==> config.mk <==
export PLATFORM = asap7
export DESIGN_NAME = config_port_arb_flat
export DESIGN_NICKNAME = d
export VERILOG_FILES = /design/src/rtl/config_port_arb_pkg.sv /design/src/rtl/config_port_arb_if.sv /design/src/rtl/config_port_arb_rr_arb2.sv /design/src/rtl/config_port_arb.sv /design/src/flat_wrapper.sv
export SDC_FILE = /design/constraint.sdc
export NUM_CORES = 1
export LEC_CHECK = 0
export BUFFER_PORTS_ARGS = -buffer_cell BUFx3_ASAP7_75t_R
export CAP_MARGIN = 5
export CORE_ASPECT_RATIO = 0.9
export CORE_MARGIN = 1.5
export CORE_UTILIZATION = 40
export CORNER = WC
export CTS_CLUSTER_DIAMETER = 25
export CTS_CLUSTER_SIZE = 14
export DETAILED_ROUTE_END_ITERATION = 16
export GPL_ROUTABILITY_DRIVEN = 0
export PLACE_DENSITY = 0.67
export SYNTH_ARGS = -nofsm -noshare
export SYNTH_HDL_FRONTEND = slang
export SYNTH_SLANG_ARGS = --single-unit
==> constraint.sdc <==
# times in ps, capacitances in fF
create_clock -name clk_config -period 360 [get_ports clk_config]
set_input_delay 54 -clock clk_config [delete_from_list [all_inputs] [get_ports clk_config]]
set_output_delay 54 -clock clk_config [all_outputs]
set_load 1 [all_outputs]
==> src/rtl/config_port_arb_pkg.sv <==
// Shared types and constants for the configurator port arbiter.
package config_port_arb_pkg;

   localparam int CAW_DEF = 15;
   localparam int CDW_DEF = 21;

   localparam int REQ_NOC = 0;
   localparam int REQ_DBG = 1;

   typedef enum logic [1:0] {
      ST_IDLE    = 2'd0,
      ST_RD_WAIT = 2'd1,
      ST_RSP     = 2'd2
   } arb_state_e;

   // One-hot pick between two requesters; on contention the one that did not win last time goes.
   function automatic logic [1:0] rr_pick(input logic [1:0] req, input logic last_gnt);
      if (req == 2'b11) begin
         return last_gnt ? 2'b01 : 2'b10;
      end
      return req;
   endfunction

endpackage

==> src/rtl/config_port_arb_if.sv <==
// Request, response and configurator-port signals of the configurator port arbiter.
interface config_port_arb_if
   import config_port_arb_pkg::*;
#(
   parameter int CAW = CAW_DEF,
   parameter int CDW = CDW_DEF
);

   logic           req0_vld;
   logic           req0_wr;
   logic [CAW-1:0] req0_addr;
   logic [CDW-1:0] req0_wdata;
   logic           req0_rdy;

   logic           req1_vld;
   logic           req1_wr;
   logic [CAW-1:0] req1_addr;
   logic [CDW-1:0] req1_wdata;
   logic           req1_rdy;

   logic           rsp0_vld;
   logic [CDW-1:0] rsp0_rdata;
   logic           rsp0_rdy;

   logic           rsp1_vld;
   logic [CDW-1:0] rsp1_rdata;
   logic           rsp1_rdy;

   logic           config_we;
   logic [CAW-1:0] config_waddr;
   logic [CDW-1:0] config_wdata;
   logic           config_re;
   logic [CAW-1:0] config_raddr;
   logic [CDW-1:0] config_rdata;

   modport slave (
      input  req0_vld, req0_wr, req0_addr, req0_wdata,
      output req0_rdy,
      input  req1_vld, req1_wr, req1_addr, req1_wdata,
      output req1_rdy,
      output rsp0_vld, rsp0_rdata,
      input  rsp0_rdy,
      output rsp1_vld, rsp1_rdata,
      input  rsp1_rdy,
      output config_we, config_waddr, config_wdata, config_re, config_raddr,
      input  config_rdata
   );

   modport master (
      output req0_vld, req0_wr, req0_addr, req0_wdata,
      input  req0_rdy,
      output req1_vld, req1_wr, req1_addr, req1_wdata,
      input  req1_rdy,
      input  rsp0_vld, rsp0_rdata,
      output rsp0_rdy,
      input  rsp1_vld, rsp1_rdata,
      output rsp1_rdy,
      input  config_we, config_waddr, config_wdata, config_re, config_raddr,
      output config_rdata
   );

endinterface

==> src/rtl/config_port_arb_rr_arb2.sv <==
// Two-input round-robin arbiter with enable; one-hot grant, last winner remembered.
module rr_arb2
   import config_port_arb_pkg::*;
(
   input  logic       clk,
   input  logic       rst_n,
   input  logic       en,
   input  logic [1:0] req,
   output logic [1:0] gnt
);

   logic last_gnt;

   assign gnt = en ? rr_pick(req, last_gnt) : 2'b00;

   // Reset to requester 1 so requester 0 wins the first contention.
   always_ff @(posedge clk or negedge rst_n) begin
      if (!rst_n) begin
         last_gnt <= 1'b1;
      end else if (|gnt) begin
         last_gnt <= gnt[1];
      end
   end

endmodule

==> src/rtl/config_port_arb.sv <==
// Shares the configurator port between the NoC controller (req 0) and host/debug (req 1).
// Optional response-hold timeout with sticky arb_err: define CFG_ARB_TIMEOUT_EN.
module config_port_arb
   import config_port_arb_pkg::*;
#(
   parameter int CAW    = CAW_DEF,
   parameter int CDW    = CDW_DEF,
   parameter int RD_LAT = 1,
   parameter int TO_CYC = 255
) (
   input  logic             clk_config,
   input  logic             rst_n,
   input  logic             work_config_busy,
   output logic             arb_err,
   config_port_arb_if.slave cfg
);

   localparam logic [1:0] RD_LAT_W = 2'(RD_LAT);

   arb_state_e     state;
   arb_state_e     state_nxt;
   logic [1:0]     req;
   logic [1:0]     gnt;
   logic           arb_en;
   logic           any_gnt;
   logic           sel_wr;
   logic [CAW-1:0] sel_addr;
   logic [CDW-1:0] sel_wdata;
   logic [1:0]     lat_cnt;
   logic           owner;
   logic [1:0]     rsp_vld;
   logic [CDW-1:0] rsp_data;
   logic           capture;
   logic           rsp_drop;
   logic           rsp_hs;
   logic           timeout;

   assign req = {cfg.req1_vld, cfg.req0_vld};

   // Gating with rst_n keeps rdy low while reset is asserted.
   assign arb_en = rst_n & (state == ST_IDLE) & ~work_config_busy;

   rr_arb2 u_rr_arb2 (
      .clk   (clk_config),
      .rst_n (rst_n),
      .en    (arb_en),
      .req   (req),
      .gnt   (gnt)
   );

   assign cfg.req0_rdy = gnt[REQ_NOC];
   assign cfg.req1_rdy = gnt[REQ_DBG];
   assign any_gnt      = |gnt;

   assign sel_wr    = gnt[REQ_DBG] ? cfg.req1_wr    : cfg.req0_wr;
   assign sel_addr  = gnt[REQ_DBG] ? cfg.req1_addr  : cfg.req0_addr;
   assign sel_wdata = gnt[REQ_DBG] ? cfg.req1_wdata : cfg.req0_wdata;

   assign rsp_hs = owner ? cfg.rsp1_rdy : cfg.rsp0_rdy;

   always_ff @(posedge clk_config or negedge rst_n) begin
      if (!rst_n) begin
         state <= ST_IDLE;
      end else begin
         state <= state_nxt;
      end
   end

   always_comb begin
      state_nxt = state;
      capture   = 1'b0;
      rsp_drop  = 1'b0;
      case (state)
         ST_IDLE: begin
            if (any_gnt && !sel_wr) begin
               state_nxt = ST_RD_WAIT;
            end
         end
         ST_RD_WAIT: begin
            if (lat_cnt == 2'd0) begin
               capture   = 1'b1;
               state_nxt = ST_RSP;
            end
         end
         ST_RSP: begin
            if (rsp_hs || timeout) begin
               rsp_drop  = 1'b1;
               state_nxt = ST_IDLE;
            end
         end
         default: state_nxt = ST_IDLE;
      endcase
   end

   // Stage p0 -> p1: granted request becomes a one-cycle strobe on the configurator port.
   always_ff @(posedge clk_config or negedge rst_n) begin
      if (!rst_n) begin
         cfg.config_we    <= 1'b0;
         cfg.config_re    <= 1'b0;
         cfg.config_waddr <= '0;
         cfg.config_wdata <= '0;
         cfg.config_raddr <= '0;
      end else begin
         cfg.config_we <= any_gnt & sel_wr;
         cfg.config_re <= any_gnt & ~sel_wr;
         if (any_gnt && sel_wr) begin
            cfg.config_waddr <= sel_addr;
            cfg.config_wdata <= sel_wdata;
         end
         if (any_gnt && !sel_wr) begin
            cfg.config_raddr <= sel_addr;
         end
      end
   end

   // Read tracking: wait out the configurator latency, then hold the response for its owner.
   always_ff @(posedge clk_config or negedge rst_n) begin
      if (!rst_n) begin
         lat_cnt  <= 2'd0;
         owner    <= 1'b0;
         rsp_vld  <= 2'b00;
         rsp_data <= '0;
      end else begin
         if (any_gnt && !sel_wr) begin
            owner   <= gnt[REQ_DBG];
            lat_cnt <= RD_LAT_W;
         end else if (state == ST_RD_WAIT && lat_cnt != 2'd0) begin
            lat_cnt <= lat_cnt - 2'd1;
         end
         if (capture) begin
            rsp_data <= cfg.config_rdata;
            rsp_vld  <= owner ? 2'b10 : 2'b01;
         end else if (rsp_drop) begin
            rsp_vld  <= 2'b00;
         end
      end
   end

   assign cfg.rsp0_vld   = rsp_vld[REQ_NOC];
   assign cfg.rsp1_vld   = rsp_vld[REQ_DBG];
   assign cfg.rsp0_rdata = rsp_vld[REQ_NOC] ? rsp_data : '0;
   assign cfg.rsp1_rdata = rsp_vld[REQ_DBG] ? rsp_data : '0;

`ifdef CFG_ARB_TIMEOUT_EN
   localparam logic [7:0] TO_LIM = 8'(TO_CYC - 1);

   logic [7:0] to_cnt;

   assign timeout = (to_cnt == TO_LIM);

   // Counter restarts on every entry to RSP; the response is visible for TO_CYC cycles at most.
   always_ff @(posedge clk_config or negedge rst_n) begin
      if (!rst_n) begin
         to_cnt  <= 8'd0;
         arb_err <= 1'b0;
      end else begin
         to_cnt <= (state == ST_RSP) ? to_cnt + 8'd1 : 8'd0;
         if (state == ST_RSP && timeout && !rsp_hs) begin
            arb_err <= 1'b1;
         end
      end
   end
`else
   assign timeout = 1'b0;
   assign arb_err = 1'b0;
`endif

endmodule
==> src/flat_wrapper.sv <==
// flat-port wrapper written by rule: the top's interface ports become plain ports
module config_port_arb_flat import config_port_arb_pkg::*;
#(
   parameter int CAW    = CAW_DEF,
   parameter int CDW    = CDW_DEF,
   parameter int RD_LAT = 1,
   parameter int TO_CYC = 255
)
  (clk_config, rst_n, work_config_busy, arb_err, cfg_req0_vld, cfg_req0_wr, cfg_req0_addr, cfg_req0_wdata, cfg_req0_rdy, cfg_req1_vld, cfg_req1_wr, cfg_req1_addr, cfg_req1_wdata, cfg_req1_rdy, cfg_rsp0_vld, cfg_rsp0_rdata, cfg_rsp0_rdy, cfg_rsp1_vld, cfg_rsp1_rdata, cfg_rsp1_rdy, cfg_config_we, cfg_config_waddr, cfg_config_wdata, cfg_config_re, cfg_config_raddr, cfg_config_rdata);
  config_port_arb_if #(.CAW(CAW), .CDW(CDW)) cfg_i ();
  input  logic clk_config;
  input  logic rst_n;
  input  logic work_config_busy;
  output logic arb_err;
  input wire logic [$bits(cfg_i.req0_vld)-1:0] cfg_req0_vld;
  input wire logic [$bits(cfg_i.req0_wr)-1:0] cfg_req0_wr;
  input wire logic [$bits(cfg_i.req0_addr)-1:0] cfg_req0_addr;
  input wire logic [$bits(cfg_i.req0_wdata)-1:0] cfg_req0_wdata;
  output wire logic [$bits(cfg_i.req0_rdy)-1:0] cfg_req0_rdy;
  input wire logic [$bits(cfg_i.req1_vld)-1:0] cfg_req1_vld;
  input wire logic [$bits(cfg_i.req1_wr)-1:0] cfg_req1_wr;
  input wire logic [$bits(cfg_i.req1_addr)-1:0] cfg_req1_addr;
  input wire logic [$bits(cfg_i.req1_wdata)-1:0] cfg_req1_wdata;
  output wire logic [$bits(cfg_i.req1_rdy)-1:0] cfg_req1_rdy;
  output wire logic [$bits(cfg_i.rsp0_vld)-1:0] cfg_rsp0_vld;
  output wire logic [$bits(cfg_i.rsp0_rdata)-1:0] cfg_rsp0_rdata;
  input wire logic [$bits(cfg_i.rsp0_rdy)-1:0] cfg_rsp0_rdy;
  output wire logic [$bits(cfg_i.rsp1_vld)-1:0] cfg_rsp1_vld;
  output wire logic [$bits(cfg_i.rsp1_rdata)-1:0] cfg_rsp1_rdata;
  input wire logic [$bits(cfg_i.rsp1_rdy)-1:0] cfg_rsp1_rdy;
  output wire logic [$bits(cfg_i.config_we)-1:0] cfg_config_we;
  output wire logic [$bits(cfg_i.config_waddr)-1:0] cfg_config_waddr;
  output wire logic [$bits(cfg_i.config_wdata)-1:0] cfg_config_wdata;
  output wire logic [$bits(cfg_i.config_re)-1:0] cfg_config_re;
  output wire logic [$bits(cfg_i.config_raddr)-1:0] cfg_config_raddr;
  input wire logic [$bits(cfg_i.config_rdata)-1:0] cfg_config_rdata;
  assign cfg_i.req0_vld = cfg_req0_vld;
  assign cfg_i.req0_wr = cfg_req0_wr;
  assign cfg_i.req0_addr = cfg_req0_addr;
  assign cfg_i.req0_wdata = cfg_req0_wdata;
  assign cfg_req0_rdy = cfg_i.req0_rdy;
  assign cfg_i.req1_vld = cfg_req1_vld;
  assign cfg_i.req1_wr = cfg_req1_wr;
  assign cfg_i.req1_addr = cfg_req1_addr;
  assign cfg_i.req1_wdata = cfg_req1_wdata;
  assign cfg_req1_rdy = cfg_i.req1_rdy;
  assign cfg_rsp0_vld = cfg_i.rsp0_vld;
  assign cfg_rsp0_rdata = cfg_i.rsp0_rdata;
  assign cfg_i.rsp0_rdy = cfg_rsp0_rdy;
  assign cfg_rsp1_vld = cfg_i.rsp1_vld;
  assign cfg_rsp1_rdata = cfg_i.rsp1_rdata;
  assign cfg_i.rsp1_rdy = cfg_rsp1_rdy;
  assign cfg_config_we = cfg_i.config_we;
  assign cfg_config_waddr = cfg_i.config_waddr;
  assign cfg_config_wdata = cfg_i.config_wdata;
  assign cfg_config_re = cfg_i.config_re;
  assign cfg_config_raddr = cfg_i.config_raddr;
  assign cfg_i.config_rdata = cfg_config_rdata;
  config_port_arb #(.CAW(CAW), .CDW(CDW), .RD_LAT(RD_LAT), .TO_CYC(TO_CYC)) u_core (.clk_config(clk_config), .rst_n(rst_n), .work_config_busy(work_config_busy), .arb_err(arb_err), .cfg(cfg_i));
endmodule
Word level (Yosys, flattened, before mapping) --
Index checks and enable logic that the tools add are counted.
Word-level totals: flip-flop bits (word level) 82, input port bits 102, output and inout port bits 100, word-level logic and storage cells 59
Cells by class: add/subtract/negate cells 1, eq/ne operators 6, mux-type cells 24, bitwise gates (word level) 6, reduce and logical (&&, ||, !) cells 11
Operators by type and width (count):
- 2-to-1 mux 21 bit | 3
- 2-to-1 mux 2 bit | 12
- 2-to-1 mux 15 bit | 1
- 2-to-1 mux 1 bit | 7
- one-hot mux 2 bit (3 select lines) | 1
- nonzero test 2 bit | 3
- AND 1 bit | 4
- == test 2 bit, second input constant | 2
- logical NOT 2 bit | 2
- inequality test 2 x 1 -> 1 bit, second input constant | 2
- logical AND 1 bit | 3
- AND reduction 3 bit | 1
- == test 2 x 1 -> 1 bit, second input constant | 1
- inequality test 2 bit, second input constant | 1
- NOT 1 bit | 2
- OR reduction 2 bit | 1
- subtractor 2 x 1 -> 2 bit, second input constant | 1
- logical NOT 1 bit | 1

Depth between registers and ports, before layout --
Gate-level depths: netlist of run 1.
depth after elaboration 9, gate-level depth with buffers 7, mapped depth without buffers 4

By module --
A second synthesis of run 1 with hierarchy kept.
Unflattened totals: cell total of the unflattened synthesis 459, area total of the unflattened synthesis 64.721 µm²
By module, submodules not included:
- config_port_arb | times used 1, cells an instance 449, area each 63.510 µm², seq. area each 30.705 µm²
- rr_arb2 | times used 1, cells an instance 10, area each 1.210 µm², seq. area each 0.379 µm²

Least setup slack after synthesis of run 1 --
OpenSTA, ideal clock, no wires.
path type register to register, start point register u_core.u_rr_arb2.last_gnt, end point register u_core.cfg.config_raddr[10] (netlist name), setup time 39.3 ps, arrival time 360.2 ps, data required time 320.7 ps, path slack -39.5 ps, cell stages (with the launch flop) 8, buffers on the path 3, clock period less this slack 399.5 ps, path through DFFASRHQNx1 > AND2x2 > OR3x1 > BUFx3 > AO21x1 > BUFx6f > BUFx12f > AOI22x1
On the way: word-level cells in the longest chain between the ends 7, elaborated cells between the ends (all ways) 9, those cells by class mux (6); reduce/logical (3)
Ends and longest elaborated chain:
- start: declaration | line config_port_arb_rr_arb2.sv:12 | logic last_gnt;
- start signal: assignment | line config_port_arb_rr_arb2.sv:21 | last_gnt <= gnt[1];
- 2-to-1 mux 2 bit * | line config_port_arb_pkg.sv:19 | return last_gnt ? 2'b01 : 2'b10;
- 2-to-1 mux 2 bit * | line config_port_arb_pkg.sv:18 | if (req == 2'b11) begin
- 2-to-1 mux 2 bit * | line config_port_arb_pkg.sv:21 | return req;
- 2-to-1 mux 2 bit * | line config_port_arb_rr_arb2.sv:14 | assign gnt = en ? rr_pick(req, last_gnt) : 2'b00;
- 2-to-1 mux 1 bit | line config_port_arb.sv:55 | assign sel_wr = gnt[REQ_DBG] ? cfg.req1_wr : cfg.req0_wr;
- logical NOT 1 bit | line config_port_arb.sv:110 | if (any_gnt && !sel_wr) begin
- logical AND 1 bit | line config_port_arb.sv:110
Every way passes the cells marked *; elsewhere a longest branch is shown, timed or not. The select of a mux whose other input is x is not followed. A chain may end at the register's enable or synchronous reset.

Final worst setup path of run 1 --
start point register u_core.state[1], end point output cfg_req0_rdy
On the way: word-level cells in the longest chain between the ends 4
Ends and longest elaborated chain:
- start: declaration | line config_port_arb.sv:20 | arb_state_e state;
- start signal: assignment | line config_port_arb.sv:65 | state <= state_nxt;
- logical NOT 2 bit | line config_port_arb.sv:41 | assign arb_en = rst_n & (state == ST_IDLE) & ~work_config_busy;
- AND 1 bit (2 in series) | line config_port_arb.sv:41
- 2-to-1 mux 2 bit | line config_port_arb_rr_arb2.sv:14
- end: declaration | line flat_wrapper.sv:19 | output wire logic [$bits(cfg_i.req0_rdy)-1:0] cfg_req0_rdy;
No other way between the ends.

==> results of run 1 <==
==> metal layers <==
layer	part of all wire	track usage	vias to the layer above
M7	0	0	-
M6	0	0	0
M5	0.044	0.0316	2
M4	0.13	0.0461	96
M3	0.46	0.179	488
M2	0.37	0.211	3354
M1	-	-	2252
==> metrics by stage <==
step	cell area (sq um)	hold slack, ps	setup TNS [ps]	setup slack [ps]
final	105	11.2	-2820	-52.0
after global routing	105	2.11	-4245	-67.5
after CTS	104	6.89	-1743	-51.8
after detailed placement	91.1	83.1	0	0.479
after global placement	91.1	83.0	0	6.78
after floorplan	71.9	11.2	-1541	-37.6
==> final cells by class <==
type / count / area (sq um)
fill: 815 / 61.3
sequential: 82 / 31.1
inverter: 70 / 3.22
tap: 90 / 2.62
timing repair buffer: 350 / 31.4
clock inverter: 2 / 0.146
clock buffer: 14 / 1.91
multi-input combinational: 254 / 31.3
tie: 83 / 3.63
==> worst max-delay path, stage by stage (launching register included) <==
cell and delay (ps):
DFFASRHQNx1 101, BUFx3 38, AND4x1 31, OA211x2 61, BUFx3 33
==> final timing paths <==
kind / startpoint / endpoint / slack [ps] / cells past startpoint
setup / recovery: u_core.state[1] / cfg_req0_rdy / -52 / 4
hold / removal: cfg_config_rdata[7] / u_core.rsp_data[7] / 11 / 3
hold reg to reg: u_core.cfg.config_raddr[3] / u_core.cfg.config_raddr[3] / 82 / 1
min in group asynchronous: rst_n / u_core.rsp_data[11] / 20 / 2
setup reg to reg: u_core.state[1] / u_core.cfg.config_raddr[1] / -49 / 8
max in group asynchronous: rst_n / u_core.u_rr_arb2.last_gnt / 209 / 2
==> state kept, by name, summed over array words and instances (netlist names) <==
| register | count |
|---|---|
| u_core.cfg.config_raddr | 15 |
| u_core.cfg.config_re | 1 |
| u_core.cfg.config_waddr | 15 |
| u_core.cfg.config_wdata | 21 |
| u_core.cfg.config_we | 1 |
| u_core.lat_cnt | 2 |
| u_core.owner | 1 |
| u_core.rsp_data | 21 |
| u_core.rsp_vld | 2 |
| u_core.state | 2 |
| u_core.u_rr_arb2.last_gnt | 1 |
==> power by group <==
part	internal [uW]	total, uW	switching (uW)
sequential	366	478	111
combinational	331	610	278
clock	80.6	151	70.8
total	778	1240	460
==> cell families (layout without fill, tap and decap cells) <==
kind of cell | after synthesis | in the layout | share of synthesized area
flip-flops | 82 | 82 | 0.456
other | 2 | 83 | 0.00128
AND/OR/NAND/NOR | 79 | 79 | 0.102
buffers and inverters | 113 | 436 | 0.107
AO/OA/AOI/OAI | 175 | 175 | 0.334
==> layout by cell type (no fill, tap or decap), drive strengths merged <==
cell       synthesis  layout
AO21              27      27
OA211              1       1
OR3                4       4
OA22               1       1
AO32               1       1
TIELO              1       1
BUF               43     364
AO211              1       1
AND2               3       3
TIEHI              1      82
AOI21             36      36
DFFASRHQN         82      82
NAND2              4       4
AO22               2       2
OAI22              1       1
OR2                1       1
NOR2              63      63
OR4                1       1
AND3               1       1
AOI22            102     102
OAI21              1       1
OA21               2       2
INV               70      72
AND4               2       2
==> what timing repair did <==
action	CTS	global route
hold buffers	95	0
cloned	7	3
endpoints found under the setup margin	66	125
hold endpoints to repair	74	0
setup buffers	14	4
pin swaps	15	2
gates resized for setup	66	32
==> results.sh, run 1 <==
export IMPL_status="finished, violations left"
export IMPL_violations="max-slew violations, negative setup slack"
export IMPL_cp_max_fo=3
export IMPL_dp_cells=810
export IMPL_worstSkewPairLatency_ps=92
export IMPL_critPathKind="reg -> out"
export IMPL_cts_made_buffers=9
export IMPL_utilization=0.632
export IMPL_cap_violations=0
export IMPL_drive_above_1_share=0.477
export IMPL_avgViaCountPerCell=6.55
export IMPL_period_needed_ps=412
export IMPL_rows=45
export IMPL_cts_sinks=82
export IMPL_synth_seq_cells=82
export IMPL_fin_ws_ps=-52.0
export IMPL_yosysMostFrequentCell="AOI22x1"
export IMPL_worst_ir_drop_vdd_v=0.00324
export IMPL_portBuffers=200
export IMPL_ys_warn_count=1
export IMPL_total_power_uw=1240
export IMPL_ios=202
export IMPL_wirelength_mm=2.06
export IMPL_worst_slew_pin_slew_ps=323
export IMPL_core_area_sq_um=167
export IMPL_synthesis_area_sq_um=68.2
export IMPL_endpoint_kind="primary output"
export IMPL_yosys_top_cells_count="102 x AOI22x1, 82 x DFFASRHQNx1, 70 x INVx1"
export IMPL_dp_final_hpwl_mm=1.44
export IMPL_hold_class="in -> reg"
export IMPL_grt_first_pass_wirelength_mm=3.12
export IMPL_dr_total_vias=6192
export IMPL_slew_headroom=-0.00893
export IMPL_track_usage=0.0953
export IMPL_finalSetupViolCount=104
export IMPL_ys_seq_area_frac=0.456
export IMPL_fmax_mhz=2430
export IMPL_grt_max_degree=83
export IMPL_crit_required_ps=306
export IMPL_grt_pass1_vias=5834
export IMPL_async_flop_share=1.00
export IMPL_htreeDepth=3
export IMPL_cts_max_path_buffers=2
export IMPL_path_clk_slew_ps=36
export IMPL_cp_data_arrival_time_ps=358
export IMPL_overflow=0
export IMPL_antenna_left=0
export IMPL_clock_skew_ps=5.91
export IMPL_die_y_microns=15.4
export IMPL_cts_tree="built"
export IMPL_synth_top_flop_cell="DFFASRHQNx1"
export IMPL_syn_inst=451
export IMPL_root_buffer="BUFx4"
export IMPL_p_leak_uw=1.22
export IMPL_dr_pass1_iters=3
export IMPL_synth_area_leaders="DFFASRHQNx1 46%, AOI22x1 22%, NOR2x1 8.1%"
export IMPL_area_growth_pct=54.5
export IMPL_die_width_microns=16.8
export IMPL_m3_length_microns=937
export IMPL_pwr_density_cell_nw_per_um2=11800
export IMPL_insertedDiodeCount=0
export IMPL_yosys_area_top_type="DFFASRHQNx1"
export IMPL_synth_area_per_cell_sq_um=0.151
export IMPL_wl_m4_microns=277
export IMPL_final_max_slew_viol_count=11
export IMPL_wl_m2_microns=753
export IMPL_final_hold_violation_count=0
export IMPL_fin_cells=945
export IMPL_drc=0
export IMPL_finalNetCount=952
export IMPL_synth_cell_type_count=27
export IMPL_synth_top_area_share=0.456
export IMPL_rsz0062_at_grt="true"
export IMPL_drtIter0Drc=62
export IMPL_start_util=0.409
export IMPL_startpoint_type="register"
export IMPL_fin_crit_sh=1.14
export IMPL_die_area_sq_um=258
export IMPL_wl_per_cell_microns=2.18
(Power assumes the default switching activity.)
==> inputs of run 2 (changes only) <==
--- a/config.mk
+++ b/config.mk
@@ -5,7 +5,6 @@
 export SDC_FILE = /design/constraint.sdc
 export NUM_CORES = 1
 export LEC_CHECK = 0
-export BUFFER_PORTS_ARGS = -buffer_cell BUFx3_ASAP7_75t_R
 export CAP_MARGIN = 5
 export CORE_ASPECT_RATIO = 0.9
 export CORE_MARGIN = 1.5
@@ -14,8 +13,9 @@
 export CTS_CLUSTER_DIAMETER = 25
 export CTS_CLUSTER_SIZE = 14
 export DETAILED_ROUTE_END_ITERATION = 16
+export DONT_BUFFER_PORTS = 1
 export GPL_ROUTABILITY_DRIVEN = 0
-export PLACE_DENSITY = 0.67
+export PLACE_DENSITY = 0.56
 export SYNTH_ARGS = -nofsm -noshare
 export SYNTH_HDL_FRONTEND = slang
 export SYNTH_SLANG_ARGS = --single-unit
==> run 2 against run 1 <==
Against the previous run: the flow finishes with violations (negative setup slack); power shrank 17%; clock skew increased by 0.89 ps; combinational power is 30% lower; worst setup slack better by 26 ps; sequential power down 4%; via count decreased by 4.1%; cell area fell by 12%; hold slack got worse by 3.1 ps; critical path type is now reg -> reg; largest power group is now sequential cells.
==> results.sh, run 2 (same netlist as run 1, synthesis figures left out) <==
export IMPL_status="finished, violations left"
export IMPL_violations="negative setup slack"
export IMPL_grt_use_m3=0.159
export IMPL_insertedDiodeCount=0
export IMPL_root_buffer="BUFx4"
export IMPL_die_y_microns=15.4
export IMPL_htreeDepth=3
export IMPL_wl_per_cell_microns=2.37
export IMPL_grt_pass1_vias=5169
export IMPL_grt_first_pass_wirelength_mm=2.79
export IMPL_drtIter0Drc=125
export IMPL_start_util=0.409
export IMPL_portBuffers=0
export IMPL_finalNetCount=843
export IMPL_utilization=0.554
export IMPL_cts_max_path_buffers=2
export IMPL_wirelength_mm=1.99
export IMPL_drc=0
export IMPL_cts_tree="built"
export IMPL_area_growth_pct=35.5
export IMPL_dpl_cell_area_sq_um=73.6
export IMPL_use_m2=0.192
export IMPL_startpoint_type="register"
export IMPL_crit_buf_inv=4
export IMPL_worst_ir_drop_vdd_v=0.00263
export IMPL_grt_busiest_layer="M2"
export IMPL_cts_made_buffers=9
export IMPL_cap_violations=0
export IMPL_worst_slew_pin_slew_ps=176
export IMPL_fmax_mhz=2590
export IMPL_core_area_sq_um=167
export IMPL_avgViaCountPerCell=7.11
export IMPL_dr_total_vias=5940
export IMPL_worstSkewPairLatency_ps=94
export IMPL_crit_chain="BUFx2 -> INVx1 -> OR4x1 -> AO21x2 -> BUFx6f -> BUFx6f -> AOI22x1"
export IMPL_antenna_left=0
export IMPL_total_power_uw=1030
export IMPL_rows=45
export IMPL_fin_area_sq_um=92.4
export IMPL_p_leak_uw=0.921
export IMPL_track_usage=0.0858
export IMPL_fin_ws_ps=-25.7
export IMPL_crit_required_ps=421
export IMPL_critical_path_top_delay_family="buffers and inverters"
export IMPL_setup_tns_final_ps=-826
export IMPL_ios=202
export IMPL_cts_sinks=82
export IMPL_cp_slowest_stage_delay_ps=93
export IMPL_pwr_density_cell_nw_per_um2=11100
export IMPL_path_clk_slew_ps=38
export IMPL_nFillCells=809
export IMPL_cp_max_fo=5
export IMPL_final_hold_violation_count=0
export IMPL_finalSetupViolCount=51
export IMPL_dr_pass1_iters=4
export IMPL_endpoint_kind="register"
export IMPL_die_width_microns=16.8
export IMPL_slew_headroom=0.450
export IMPL_final_cell_mix="204 x BUFx2, 102 x AOI22x1, 82 x DFFASRHQNx1, 82 x TIEHIx1, 69 x INVx1"
export IMPL_m4_usage=0.0365
export IMPL_final_common_cell="BUFx2"
export IMPL_fin_crit_sh=1.07
export IMPL_period_needed_ps=386
export IMPL_die_area_sq_um=258
export IMPL_dp_final_hpwl_mm=1.32
export IMPL_clock_skew_ps=6.80
export IMPL_grt_max_degree=83
export IMPL_critPathSlowestCell="DFFASRHQNx1"
export IMPL_rsz0062_at_grt="true"
export IMPL_cp_data_arrival_time_ps=447
export IMPL_worst_path_most_repeated_cell="BUFx6f"
export IMPL_hold_class="in -> reg"
export IMPL_final_max_slew_viol_count=0
export IMPL_critPathKind="reg -> reg"
export IMPL_overflow=0
export IMPL_top_regs="u_core.cfg.config_wdata: 21 flops, u_core.rsp_data: 21 flops"
export IMPL_drive_above_1_share=0.366
run 2: cell count changes in the layout (fill, tap and decap cells not counted), sizes merged:
cell  previous run  this run
BUF            364       254
INV             72        73
run 2: path summary, 6_finish.rpt:
kind / from / to / slack (ps) / depth (start not counted)
worst max-delay path: u_core.state[0] / u_core.cfg.config_wdata[14] / -26 / 7
worst min-delay path: work_config_busy / u_core.owner / 8 / 3
worst max register to register: u_core.state[0] / u_core.cfg.config_wdata[14] / -26 / 7
worst min register to register: u_core.cfg.config_waddr[9] / u_core.cfg.config_waddr[9] / 81 / 1
max in group asynchronous: rst_n / u_core.u_rr_arb2.last_gnt / 247 / 2
min in group asynchronous: rst_n / u_core.rsp_data[19] / 11 / 2
run 2: worst min-delay path: stages:
cell and delay, ps:
INVx1 5, AND4x2 29, AO32x1 38
run 2: where the power goes:
group / switching (uW) / total [uW] / internal, uW
clock network: 74.6 / 139 / 64.2
registers: 94.5 / 461 / 366
logic: 235 / 427 / 191
run 2: final cells by class:
class | instances | area, sq um | area share
inverters | 70 | 3.09 | 0.0335
clock inverters | 3 | 0.248 | 0.00268
well taps | 90 | 2.62 | 0.0284
repair buffers | 241 | 20.3 | 0.220
clock buffers | 13 | 1.55 | 0.0167
tie cells | 83 | 3.63 | 0.0393
flip-flops and latches | 82 | 31.1 | 0.336
multi-input cells | 254 | 29.9 | 0.323
run 2: what timing repair did:
item | in CTS | in global routing
setup buffers | 6 | 3
gates cloned | 0 | 7
hold buffers | 127 | 66
pin swaps | 2 | 2
endpoints found under the hold margin | 157 | 51
setup endpoints to repair | 44 | 121
run 2: stage by stage:
| step | worst slack [ps] | hold WS, ps | std cells |
|---|---|---|---|
| after floorplan | -37.6 | 11.2 | 532 |
| after detailed placement | 4.94 | 29.0 | 611 |
| after global routing | -38.0 | 1.90 | 836 |
| after global placement | 9.90 | 28.9 | 611 |
| after CTS | -25.5 | -16.6 | 760 |
| final | -25.7 | 8.04 | 836 |
run 2: per-layer routing:
layer / wire (microns) / part of all wire
M2: 719 / 0.36
M3: 902 / 0.45
M4: 252 / 0.13
M5: 111 / 0.056
M6: 0 / 0
M7: 0 / 0
